<file path="src/rtl/turn_lamp_pkg.sv">
// rtl/turn_lamp_pkg.sv - shared types and constants for the turn-lamp receive monitor
package turn_lamp_pkg;

    typedef enum logic [2:0] {
        ST_IDLE   = 3'd0,
        ST_A      = 3'd1,
        ST_AB     = 3'd2,
        ST_ABC    = 3'd3,
        ST_RESYNC = 3'd4
    } state_t;

    typedef enum logic [2:0] {
        LC_OFF     = 3'd0,
        LC_A       = 3'd1,
        LC_AB      = 3'd2,
        LC_ABC     = 3'd3,
        LC_ILLEGAL = 3'd4
    } lamp_class_t;

    localparam logic [1:0] ERR_ILLEGAL = 2'd0;
    localparam logic [1:0] ERR_BOTH    = 2'd1;
    localparam logic [1:0] ERR_ORDER   = 2'd2;
    localparam logic [1:0] ERR_TIMEOUT = 2'd3;

    localparam logic [2:0] PAT_OFF = 3'b000;
    localparam logic [2:0] PAT_A   = 3'b001;
    localparam logic [2:0] PAT_AB  = 3'b011;
    localparam logic [2:0] PAT_ABC = 3'b111;

endpackage

</file>
<file path="src/rtl/turn_lamp_classify.sv">
// rtl/turn_lamp_classify.sv - combinational {c,b,a} lamp pattern classifier
module turn_lamp_classify
    import turn_lamp_pkg::*;
(
    input  logic [2:0]  lamps,
    output lamp_class_t cls
);

    always_comb begin
        case (lamps)
            PAT_OFF: cls = LC_OFF;
            PAT_A:   cls = LC_A;
            PAT_AB:  cls = LC_AB;
            PAT_ABC: cls = LC_ABC;
            default: cls = LC_ILLEGAL;
        endcase
    end

endmodule

</file>
<file path="src/rtl/turn_lamp_decoder.sv">
// rtl/turn_lamp_decoder.sv - turn-signal lamp sequence checker with done counter and sticky error
module turn_lamp_decoder
    import turn_lamp_pkg::*;
#(
    parameter int HOLD_MAX = 1,
    parameter int CNT_W    = 8
) (
    input  logic             clk,
    input  logic             reset,
    input  logic             lc,
    input  logic             lb,
    input  logic             la,
    input  logic             ra,
    input  logic             rb,
    input  logic             rc,
    input  logic             err_clr,
    output logic             active,
    output logic             side_left,
    output logic [1:0]       phase,
    output logic             seq_done,
    output logic [CNT_W-1:0] done_cnt,
    output logic             err,
    output logic [1:0]       err_code
);

    localparam int            HW       = (HOLD_MAX < 2) ? 1 : $clog2(HOLD_MAX + 1);
    localparam logic [HW-1:0] HOLD_LIM = HW'(HOLD_MAX);

    lamp_class_t cls_l, cls_r, lat, oth, cur_cls, nxt_cls;
    state_t      state, state_nx, adv_state;
    logic [HW-1:0] hold_cnt, hold_nx;
    logic        side_nx, viol, done;
    logic [1:0]  code_nx;

    turn_lamp_classify u_cls_l (.lamps({lc, lb, la}), .cls(cls_l));
    turn_lamp_classify u_cls_r (.lamps({rc, rb, ra}), .cls(cls_r));

    always_comb begin
        cur_cls   = LC_OFF;
        nxt_cls   = LC_ILLEGAL;
        adv_state = ST_IDLE;
        case (state)
            ST_A:    begin cur_cls = LC_A;   nxt_cls = LC_AB;  adv_state = ST_AB;  end
            ST_AB:   begin cur_cls = LC_AB;  nxt_cls = LC_ABC; adv_state = ST_ABC; end
            ST_ABC:  cur_cls = LC_ABC;
            default: ;
        endcase
    end

    always_comb begin
        state_nx = state;
        hold_nx  = hold_cnt;
        side_nx  = side_left;
        viol     = 1'b0;
        code_nx  = ERR_ORDER;
        done     = 1'b0;
        lat      = side_left ? cls_l : cls_r;
        oth      = side_left ? cls_r : cls_l;
        if (state == ST_RESYNC) begin
            hold_nx = '0;
            if (cls_l == LC_OFF && cls_r == LC_OFF)
                state_nx = ST_IDLE;
        end else if (cls_l != LC_OFF && cls_r != LC_OFF) begin
            viol    = 1'b1;
            code_nx = ERR_BOTH;
        end else if (cls_l == LC_ILLEGAL || cls_r == LC_ILLEGAL) begin
            viol    = 1'b1;
            code_nx = ERR_ILLEGAL;
        end else if (state == ST_IDLE) begin
            if (cls_l == LC_A) begin
                state_nx = ST_A;
                side_nx  = 1'b1;
                hold_nx  = HW'(1);
            end else if (cls_r == LC_A) begin
                state_nx = ST_A;
                side_nx  = 1'b0;
                hold_nx  = HW'(1);
            end else if (cls_l != LC_OFF || cls_r != LC_OFF) begin
                viol = 1'b1;
            end
        end else if (oth != LC_OFF) begin
            // lamps moved to the other side while the latched side went dark
            viol = 1'b1;
        end else if (lat == cur_cls) begin
            if (hold_cnt >= HOLD_LIM) begin
                viol    = 1'b1;
                code_nx = ERR_TIMEOUT;
            end else begin
                hold_nx = hold_cnt + 1'b1;
            end
        end else if (lat == nxt_cls) begin
            state_nx = adv_state;
            hold_nx  = HW'(1);
        end else if (state == ST_ABC && lat == LC_OFF) begin
            state_nx = ST_IDLE;
            hold_nx  = '0;
            done     = 1'b1;
        end else begin
            viol = 1'b1;
        end
        if (viol) begin
            state_nx = ST_RESYNC;
            hold_nx  = '0;
        end
    end

    always_ff @(posedge clk or negedge reset) begin
        if (!reset) begin
            state     <= ST_IDLE;
            hold_cnt  <= '0;
            side_left <= 1'b0;
            seq_done  <= 1'b0;
            done_cnt  <= '0;
            err       <= 1'b0;
            err_code  <= 2'd0;
        end else begin
            state     <= state_nx;
            hold_cnt  <= hold_nx;
            side_left <= side_nx;
            seq_done  <= done;
            if (done && done_cnt != {CNT_W{1'b1}})
                done_cnt <= done_cnt + 1'b1;
            // first error wins, unless a clear arrives together with the new one
            if (viol) begin
                err <= 1'b1;
                if (!err || err_clr)
                    err_code <= code_nx;
            end else if (err_clr) begin
                err      <= 1'b0;
                err_code <= 2'd0;
            end
        end
    end

    always_comb begin
        active = 1'b0;
        phase  = 2'd0;
        case (state)
            ST_A:    begin active = 1'b1; phase = 2'd1; end
            ST_AB:   begin active = 1'b1; phase = 2'd2; end
            ST_ABC:  begin active = 1'b1; phase = 2'd3; end
            default: ;
        endcase
    end

endmodule

</file>
<file path="config.mk">
export PLATFORM = asap7
export DESIGN_NAME = turn_lamp_decoder
export DESIGN_NICKNAME = d
export VERILOG_FILES = /design/src/rtl/turn_lamp_pkg.sv /design/src/rtl/turn_lamp_classify.sv /design/src/rtl/turn_lamp_decoder.sv
export SDC_FILE = /design/constraint.sdc
export NUM_CORES = 1
export LEC_CHECK = 0
export BUFFER_PORTS_ARGS = -buffer_cell BUFx4_ASAP7_75t_R
export CAP_MARGIN = 20
export CORE_MARGIN = 1
export CORE_UTILIZATION = 55
export CORNER = TC
export CTS_BUF_LIST = BUFx8_ASAP7_75t_R
export CTS_CLUSTER_SIZE = 16
export DETAILED_ROUTE_END_ITERATION = 10
export PLACE_DENSITY = 0.79
export SETUP_SLACK_MARGIN = 15.0
export SYNTH_ARGS = -nofsm -noshare
export SYNTH_HDL_FRONTEND = slang
export SYNTH_HIERARCHICAL = 1
export SYNTH_MINIMUM_KEEP_SIZE = 0
export SYNTH_SLANG_ARGS = --single-unit
</file>
<file path="constraint.sdc">
# times in ps, capacitances in fF
create_clock -name clk -period 710 [get_ports clk]
set_input_delay 142 -clock clk [delete_from_list [all_inputs] [get_ports clk]]
set_output_delay 142 -clock clk [all_outputs]
set_load 2 [all_outputs]
</file>
## After elaboration in Yosys (flattened, before gate mapping)

Cells that the tools add are included.

- Memory bits (read-only): 0
- Word-level logic and storage cells: 131
- Memories kept: 0
- Register bits: 17
- Latch bits: 0
- Input bits: 9
- RAM bits: 0

- Muxes and demuxes: 67
- Shift operators: 0
- Eq/ne operators: 25
- $add $sub $neg: 2
- Reduce and logical (&&, ||, !) cells: 26
- Magnitude comparators: 1
- Multipliers: 0
- Div/mod/pow operators: 0
- Bitwise operators: 3

Operators with widths:

| operator | count |
|---|---|
| $mux 3 | 14 |
| $mux 1 | 41 |
| $pmux 3 s4 | 2 |
| $logic_not 3->1 | 6 |
| $eq 3x1->1 const B | 5 |
| $eq 3x3->1 const B | 5 |
| $eq 3x2->1 const B | 4 |
| $mux 2 | 6 |
| $pmux 2 s3 | 2 |
| $reduce_bool 3->1 | 3 |
| $add 8x1->8 const B | 1 |
| $ne 4x4->1 const B | 2 |
| $ne 8x8->1 const B | 1 |
| $reduce_and 7->1 | 1 |
| $eq 3x3->1 | 2 |
| $ne 3x3->1 const B | 2 |
| $pmux 3 s2 | 1 |
| $reduce_and 6->1 | 1 |
| $reduce_bool 6->1 | 1 |
| $ne 5x3->1 const B | 1 |
| $ne 5x5->1 const B | 1 |
| $reduce_and 5->1 | 1 |
| $reduce_bool 5->1 | 1 |
| $logic_and 1x1->1 | 4 |
| other kinds (11) | 16 |

## Logic depth before layout (Yosys ltp)

Gate-level depths: netlist of the first run.

- Depth after elaboration: 15
- Mapped depth: 10

## Modules after synthesis

The synthesis of the first run kept the hierarchy.

Modules (own cells, without submodules):

| module | cells each | times used | seq. area each (µm²) | area each (µm²) |
|---|---|---|---|---|
| turn_lamp_decoder | 157 | 1 | 6.444 | 19.333 |
| turn_lamp_classify | 6 | 2 | 0.000 | 0.539 |

## Least setup slack after synthesis of the first run

OpenSTA, ideal clock, no wires.

- Kind: input port to flip-flop
- Start: input port rb
- End: register done_cnt[6]
- Setup slack: 257.0 ps
- Data required time: 683.5 ps
- Buffers on the path: 0
- Library setup time: 26.5 ps
- Cell stages on the path: 10
- Arrival time: 426.5 ps
- Cell sequence: INVx2 > OR2x2 > AND3x2 > AND2x2 > AO21x2 > OR4x1 > OR4x1 > OR3x1 > OR4x1 > XNOR2x1

- Cells in the longest elaborated chain, start to end: 14
- Elaborated cells between the ends (all ways): 25

RTL lines:

| element | line | text |
|---|---|---|
| from (decl) | turn_lamp_decoder.sv:14 | `input logic rb,` |
| $eq 3x3->1 (tied with other cells) | turn_lamp_classify.sv:10 | `case (lamps)` |
| $pmux 3 s4 * | turn_lamp_classify.sv:10 |  |
| via cls_r[0] | turn_lamp_decoder.sv:29 | `lamp_class_t cls_l, cls_r, lat, oth, cur_cls, nxt_cls;` |
| $mux 3 | turn_lamp_decoder.sv:57 | `lat = side_left ? cls_l : cls_r;` |
| $logic_not 3->1 | turn_lamp_decoder.sv:94 | `end else if (state == ST_ABC && lat == LC_OFF) begin` |
| $logic_and 1x1->1 | turn_lamp_decoder.sv:94 |  |
| $mux 1 | turn_lamp_decoder.sv:94 |  |
| $mux 1 | turn_lamp_decoder.sv:91 | `end else if (lat == nxt_cls) begin` |
| $mux 1 | turn_lamp_decoder.sv:84 | `end else if (lat == cur_cls) begin` |
| $mux 1 | turn_lamp_decoder.sv:81 | `end else if (oth != LC_OFF) begin` |
| $mux 1 | turn_lamp_decoder.sv:69 | `end else if (state == ST_IDLE) begin` |
| $mux 1 | turn_lamp_decoder.sv:66 | `end else if (cls_l == LC_ILLEGAL \|\| cls_r == LC_ILLEGAL) begin` |
| $mux 1 * | turn_lamp_decoder.sv:63 | `end else if (cls_l != LC_OFF && cls_r != LC_OFF) begin` |
| $mux 1 * | turn_lamp_decoder.sv:59 | `if (state == ST_RESYNC) begin` |
| $logic_and 1x1->1 * | turn_lamp_decoder.sv:121 | `if (done && done_cnt != {CNT_W{1'b1}})` |
| to (signal assigned) | turn_lamp_decoder.sv:122 | `done_cnt <= done_cnt + 1'b1;` |
| to (decl) | turn_lamp_decoder.sv:21 | `output logic [CNT_W-1:0] done_cnt,` |

Mark *: on every way through the listed nets, which the timed path passes. The rest lies on a longest branch.
A chain may end at the register's enable or synchronous reset.

## Worst setup path in the final report of the first run

Ends and elaborated chain as after synthesis.

==> out/metrics.yaml, run 1 <==
outcome: "finished, final reports clean"
postCtsSetupBuffers: 0
area.sequential_sq_um: 6.444
worst_pin_slew_ps: 97.93
required_ps: 736
cts_inserted_buffers: 3
final-setup-viol-count: 0
crit_path_top_delay_cell: "OR4x1_ASAP7_75t_R"
worst_slack_ps: 269.5
ir_drop_mv: 1.687
min-delay-path-class: "flop to flop"
dr_total_vias: 1661
totalWireLength_microns: 379
nets: 219
synthesis.area_sq_um: 20.41
synth_flop_cell: "DFFASRHQNx1_ASAP7_75t_R"
die-area_sq_um: 65.48
multi_input_comb_area_sq_um: 12.19
pnr_total_power_mw: 0.1510
critical_path.startpoint_type: "input pin"
dp_hpwl_microns: 315.9
postSynth.asyncResetShare_pct: 100.0
post_cts_sizing_count: 0
routedWlPerCell_microns: 1.498
critical_path.n_buffers_inverters: 2
synthesis.instances: 169
critical-path-top-delay-family: "simple AND/OR/NAND/NOR gates"
grt_overflow_total: 0
yosys.cell_types.count: 30
std_cell_rows: 22
critical_path_peak_fanout: 7
detailed_place.area_sq_um: 24.48
layout-area-overhead-vs-synth_pct: 22.71
ctsHtreeMaxLevel: 1
synth_top_cell_area_share_pct: 31.57
routed_antenna_nets: 0
clkSlewWorstSetupHoldPaths_ps: 13
clock-skew-final_ps: 1.381
hold_ws_ps: 62.00
post_synth_main_area_contributors: "DFFASRHQNx1_ASAP7_75t_R, OAI21x1_ASAP7_75t_R, INVx1_ASAP7_75t_R"
drt_iter0_markers: 35
part_of_the_yosys_area_used_for_sequential_elements_pct: 31.57
fin_crit_ps: 440.5
globalplace.congestion: 0.5249
drv_cap: 0
timing.final.max_slew_violations: 0
first_pass_grt_wire_length_microns: 618
final_min_period_over_clock_period_pct: 62.04
grt.total_usage_pct: 7.276
max-slew-margin-rel_pct: 69.40
critical-path-max-stage-delay_ps: 47
number_of_global_route_vias_before_repair: 1412
timing.critical_path.mode_cell: "OR4x1_ASAP7_75t_R"
final-hold-violation-count: 0
die_width_microns: 8.092
synthDominantAreaCellType: "DFFASRHQNx1_ASAP7_75t_R"
cts_root_buf: "BUFx8_ASAP7_75t_R"
clockBufferDepth: 2
critical_path.cell_chain: "BUFx4 -> INVx2 -> OR2x2 -> AND3x2 -> AND2x2 -> AO21x2 -> OR4x1 -> OR4x1 -> OR3x1 -> OR4x1 -> XNOR2x1"
finalSetupTns_ps: 0
critical_path_class: "input pin to flop"
antenna_cells: 0
holdBufCountCts: 0
fin_area_sq_um: 25.05
finalNonFillerCells: 253
io_buffer_count: 24
drc_violation_count_after_routing: 0
route.detailed.vias_per_inst: 6.565
cts_tree: "built"
start_util_pct: 56.82
setup.worst_path.end_class: "flop"
clkLatencyLatePin_ps: 44
power_per_cell_area_mw_per_mm2: 6027
drt_pre_antenna_iters: 2
synth-warning-count: 34
final_core_utilization_pct: 69.72
cp.arrival_ps: 466
io_pins: 25
maxClockFrequency_ghz: 2.270
place_worst_setup_slack_ps: 220.6
postSynthAreaPerCell_sq_um: 0.1208
grt_start_max_net_pins: 18
p_leak_nw: 19.32
die_h_microns: 8.092
grt_setup_unrepaired: "no"
place.detailed.instances: 249
floorplan.core_area_sq_um: 35.93
final.fill_count: 212
cts_num_sinks: 17
synth.ff_latch_count: 17
fraction_of_final_layout_cells_sized_beyond_drive_strength_1_pct: 37.80
[cells in the final DEF (no fill, tap or decap), drive strengths merged, types with 6 or more instances in the layout]
| master | n |
|---|---|
| NAND2 | 7 |
| OR3 | 12 |
| AND2 | 13 |
| XNOR2 | 7 |
| OAI21 | 11 |
| TIEHI | 17 |
| OA21 | 11 |
| DFFASRHQN | 17 |
| BUF | 27 |
| INV | 31 |
| AO21 | 9 |
| OR2 | 6 |
| AND3 | 12 |
[worst paths after layout]
kind                        startpoint           to  slack (ps)  cells after the start
min reg2reg                done_cnt[7]  done_cnt[7]          62                      1
min in group asynchronous        reset  done_cnt[4]         102                      1
max reg2reg                  side_left  done_cnt[6]         342                      7
min                        done_cnt[7]  done_cnt[7]          62                      1
max in group asynchronous        reset  done_cnt[0]         593                      1
max                                 rb  done_cnt[6]         269                     11
[power by group]
part | switching (mW) | internal (mW) | leakage (nW) | total, mW
Clock | 0.00893 | 0.0146 | 0.742 | 0.0235
Combinational | 0.0432 | 0.0432 | 15.8 | 0.0865
Sequential | 0.0101 | 0.0309 | 2.78 | 0.0410
[flip-flops by register name, indices dropped and copies added, names as in the netlist]
name / count
err_code: 2
seq_done: 1
side_left: 1
err: 1
hold_cnt: 1
done_cnt: 8
state: 3
[final cells by class]
type / instances / area share, %
tap: 44 / 5.122
clock inverter: 1 / 0.1746
multi-input combinational: 117 / 48.66
timing repair buffer: 24 / 9.779
clock buffer: 3 / 2.095
tie: 17 / 2.969
sequential: 17 / 25.73
inverter: 30 / 5.471
[cell families after synthesis]
| logic type | share of synthesized area, % |
|---|---|
| AOI/OAI and AO/OA | 25.93 |
| buffers and inverters | 8.500 |
| DFF | 31.57 |
| xor gates and xnor gates | 6.429 |
| and+or+nand+nor | 27.36 |
| other | 0.2143 |
[worst reg2reg max path: cells and delay by family, from the launching register on]
kind	cells	stage delay [ps]
xor gates and xnor gates	1	14
AOI/OAI and AO/OA	1	35
and+or+nand+nor	5	217
DFF	1	86
[metal layers]
metal	GRT usage, %	routed length [microns]	vias to the layer above
M4	2.122	35	24
M2	16.52	135	880
M1	-	-	645
M6	0	0	0
M7	0	0	-
M3	14.19	188	112
M5	2.752	19	0
[cells in the mapped netlist (3+ instances only)]
| library cell | number |
|---|---|
| OAI21x1_ASAP7_75t_R | 11 |
| AND3x1_ASAP7_75t_R | 10 |
| XNOR2x2_ASAP7_75t_R | 5 |
| BUFx2_ASAP7_75t_R | 3 |
| OA21x2_ASAP7_75t_R | 11 |
| AOI21x1_ASAP7_75t_R | 3 |
| AND2x2_ASAP7_75t_R | 13 |
| NAND2x1_ASAP7_75t_R | 7 |
| AO21x1_ASAP7_75t_R | 7 |
| OA211x2_ASAP7_75t_R | 5 |
| OR3x1_ASAP7_75t_R | 12 |
| AO221x1_ASAP7_75t_R | 3 |
| OR4x1_ASAP7_75t_R | 5 |
| OR2x2_ASAP7_75t_R | 6 |
| INVx1_ASAP7_75t_R | 27 |
| NOR2x1_ASAP7_75t_R | 4 |
| DFFASRHQNx1_ASAP7_75t_R | 17 |
Note: power is estimated with default switching activity, not from simulation.
==> run 2, diff against run 1 <==
--- a/config.mk
+++ b/config.mk
@@ -8,12 +8,12 @@
 export BUFFER_PORTS_ARGS = -buffer_cell BUFx4_ASAP7_75t_R
 export CAP_MARGIN = 20
 export CORE_MARGIN = 1
-export CORE_UTILIZATION = 55
+export CORE_UTILIZATION = 53
 export CORNER = TC
 export CTS_BUF_LIST = BUFx8_ASAP7_75t_R
 export CTS_CLUSTER_SIZE = 16
 export DETAILED_ROUTE_END_ITERATION = 10
-export PLACE_DENSITY = 0.79
+export PLACE_DENSITY = 0.8
 export SETUP_SLACK_MARGIN = 15.0
 export SYNTH_ARGS = -nofsm -noshare
 export SYNTH_HDL_FRONTEND = slang
==> constraint.sdc (replaced) <==
# times in ps, capacitances in fF
create_clock -name clk -period 395 [get_ports clk]
set_input_delay 79 -clock clk [delete_from_list [all_inputs] [get_ports clk]]
set_output_delay 79 -clock clk [all_outputs]
set_load 2 [all_outputs]
==> run 2 against run 1 <==
  * Clock power grew 93%
  * Combinational power grew 100%
  * Non-clock buffer count grew 15
  * Critical path type unchanged
==> out/metrics.yaml, run 2 (same netlist as run 1, synthesis figures left out) <==
outcome: "finished, final reports clean"
dr_total_vias: 1692
reg_with_most_ffs: "done_cnt"
globalplace.congestion: 0.5166
die_width_microns: 8.205
die-area_sq_um: 67.32
cell_internal_pwr_mw: 0.1715
cts_inserted_buffers: 3
route.detailed.vias_per_inst: 6.313
routed_antenna_nets: 0
drc_violation_count_after_routing: 0
critical-path-top-delay-family: "compound AO/OA/AOI/OAI gates"
ctsHtreeMaxLevel: 1
largest_register_ff_count: 8
grt_overflow_total: 0
antenna_cells: 0
timing.final.max_slew_violations: 0
nets: 234
fin_crit_ps: 358.8
finalSetupTns_ps: 0
first_pass_grt_wire_length_microns: 653
netSwitchingFraction_pct: 40.25
holdBufCountCts: 0
power.clock.fraction_pct: 15.8
maxClockFrequency_ghz: 2.787
io_pins: 25
cts_num_sinks: 17
cts_root_buf: "BUFx8_ASAP7_75t_R"
fraction_of_final_layout_cells_sized_beyond_drive_strength_1_pct: 42.41
floorplan.core_area_sq_um: 36.57
critical_path_peak_fanout: 5
cp.arrival_ps: 397
grt.total_usage_pct: 7.274
start_util_pct: 55.82
std_cell_rows: 22
number_of_global_route_vias_before_repair: 1561
critical_path.startpoint_type: "input pin"
drt_pre_antenna_iters: 2
biggestRegsByFlops: "done_cnt: 8 flops, state: 3 flops, err_code: 2 flops"
clkSlewWorstSetupHoldPaths_ps: 15
critical_path.n_buffers_inverters: 4
final_min_period_over_clock_period_pct: 90.83
postCtsSetupBuffers: 0
seq_power_share_pct: 24.0
routedWlPerCell_microns: 1.407
required_ps: 433
ir_drop_mv: 3.738
pnr_total_power_mw: 0.2871
drv_cap: 0
clock-skew-final_ps: 1.485
power.net_switching_mw: 0.1156
comb_power_share_pct: 60.1
dp_hpwl_microns: 324.4
drt_iter0_markers: 46
power_per_cell_area_mw_per_mm2: 10850
final-setup-viol-count: 0
grt_start_max_net_pins: 18
critical_path.cell_chain: "BUFx4 -> INVx2 -> OR2x2 -> AND3x2 -> BUFx3 -> AO21x2 -> BUFx6f -> XNOR2x2 -> AND4x1 -> AO221x1 -> OA211x2 -> OA211x2"
clkLatencyLatePin_ps: 44
crit_path_top_delay_cell: "OA211x2_ASAP7_75t_R"
max-slew-margin-rel_pct: 74.21
timing.critical_path.mode_cell: "OA211x2_ASAP7_75t_R"
die_h_microns: 8.205
final-hold-violation-count: 0
grt_setup_unrepaired: "no"
p_leak_nw: 21.34
post_cts_sizing_count: 0
min-delay-path-class: "input pin to async pin"
critical_path_class: "input pin to flop"
setup.worst_path.end_class: "flop"
layout.cells.most_common: "INVx1_ASAP7_75t_R"
most-common-layout-cells: "INVx1_ASAP7_75t_R, BUFx4_ASAP7_75t_R, DFFASRHQNx1_ASAP7_75t_R, TIEHIx1_ASAP7_75t_R, BUFx3_ASAP7_75t_R"
io_buffer_count: 24
clockBufferDepth: 2
worst_pin_slew_ps: 82.52
cts_tree: "built"
totalWireLength_microns: 377
layout-area-overhead-vs-synth_pct: 29.64
critical-path-max-stage-delay_ps: 36
[run 2: cell types whose count changed in the layout (fill, tap and decap cells not counted)]
| cell | delta |
|---|---|
| BUFx3_ASAP7_75t_R | +14 |
| BUFx6f_ASAP7_75t_R | +1 |
| INVx1_ASAP7_75t_R | -1 |
| INVx4_ASAP7_75t_R | +1 |
[run 2: worst paths after layout]
kind	startpoint	endpoint	slack [ps]	cells past startpoint
min in group clk	err_clr	err	52	2
max	lb	err_code[0]	36	12
max reg2reg	side_left	done_cnt[4]	44	8
min reg2reg	done_cnt[7]	done_cnt[7]	61	1
min	reset	done_cnt[5]	38	1
max in group asynchronous	reset	side_left	344	1
[run 2: routing by layer]
layer	routed length, microns	global-route usage [%]
M7	0	0
M6	0	0
M5	8	1.869
M4	28	1.966
M3	196	15.44
M2	144	16.07
[run 2: through the flow]
step | util, % | cells | hold slack [ps] | setup slack (ps) | instance area [sq um]
2_1_floorplan | - | 185 | 57.84 | 7.553 | 21.11
3_3_place_gp | 70.69 | 264 | 60.97 | -2.450 | 25.85
3_5_place_dp | 70.69 | 264 | 62.20 | -7.928 | 25.85
4_1_cts | 72.37 | 268 | 38.52 | 39.50 | 26.46
5_1_grt | 72.37 | 268 | 37.65 | 33.28 | 26.46
6_report | 72.37 | 268 | 38.09 | 36.21 | 26.46
[run 2: power groups by stage]
stage | clock (mW) | combinational (mW) | sequential [mW]
detailed placement | 0 | 0.173 | 0.0698
global placement | 0 | 0.171 | 0.0695
finish | 0.0454 | 0.173 | 0.0690
global route | 0.0478 | 0.180 | 0.0700
floorplan | 0 | 0.138 | 0.0649
CTS | 0.0460 | 0.173 | 0.0690
[run 2: worst reg2reg max path, stage by stage (launching register included)]
cell and delay (ps):
DFFASRHQNx1_ASAP7_75t_R 86, AND2x2_ASAP7_75t_R 41, AO21x1_ASAP7_75t_R 26, OR4x1_ASAP7_75t_R 40, OR4x1_ASAP7_75t_R 44, OR3x1_ASAP7_75t_R 39
BUFx3_ASAP7_75t_R 25, OAI21x1_ASAP7_75t_R 12, AND2x2_ASAP7_75t_R 23
[run 2: cell type report]
type / instances / area (sq um)
clock inverter: 1 / 0.08748
sequential: 17 / 6.444
fill: 207 / 10.10
multi-input combinational: 117 / 12.19
tap: 44 / 1.283
clock buffer: 3 / 0.5249
tie: 17 / 0.7436
inverter: 30 / 1.371
timing repair buffer: 39 / 3.820
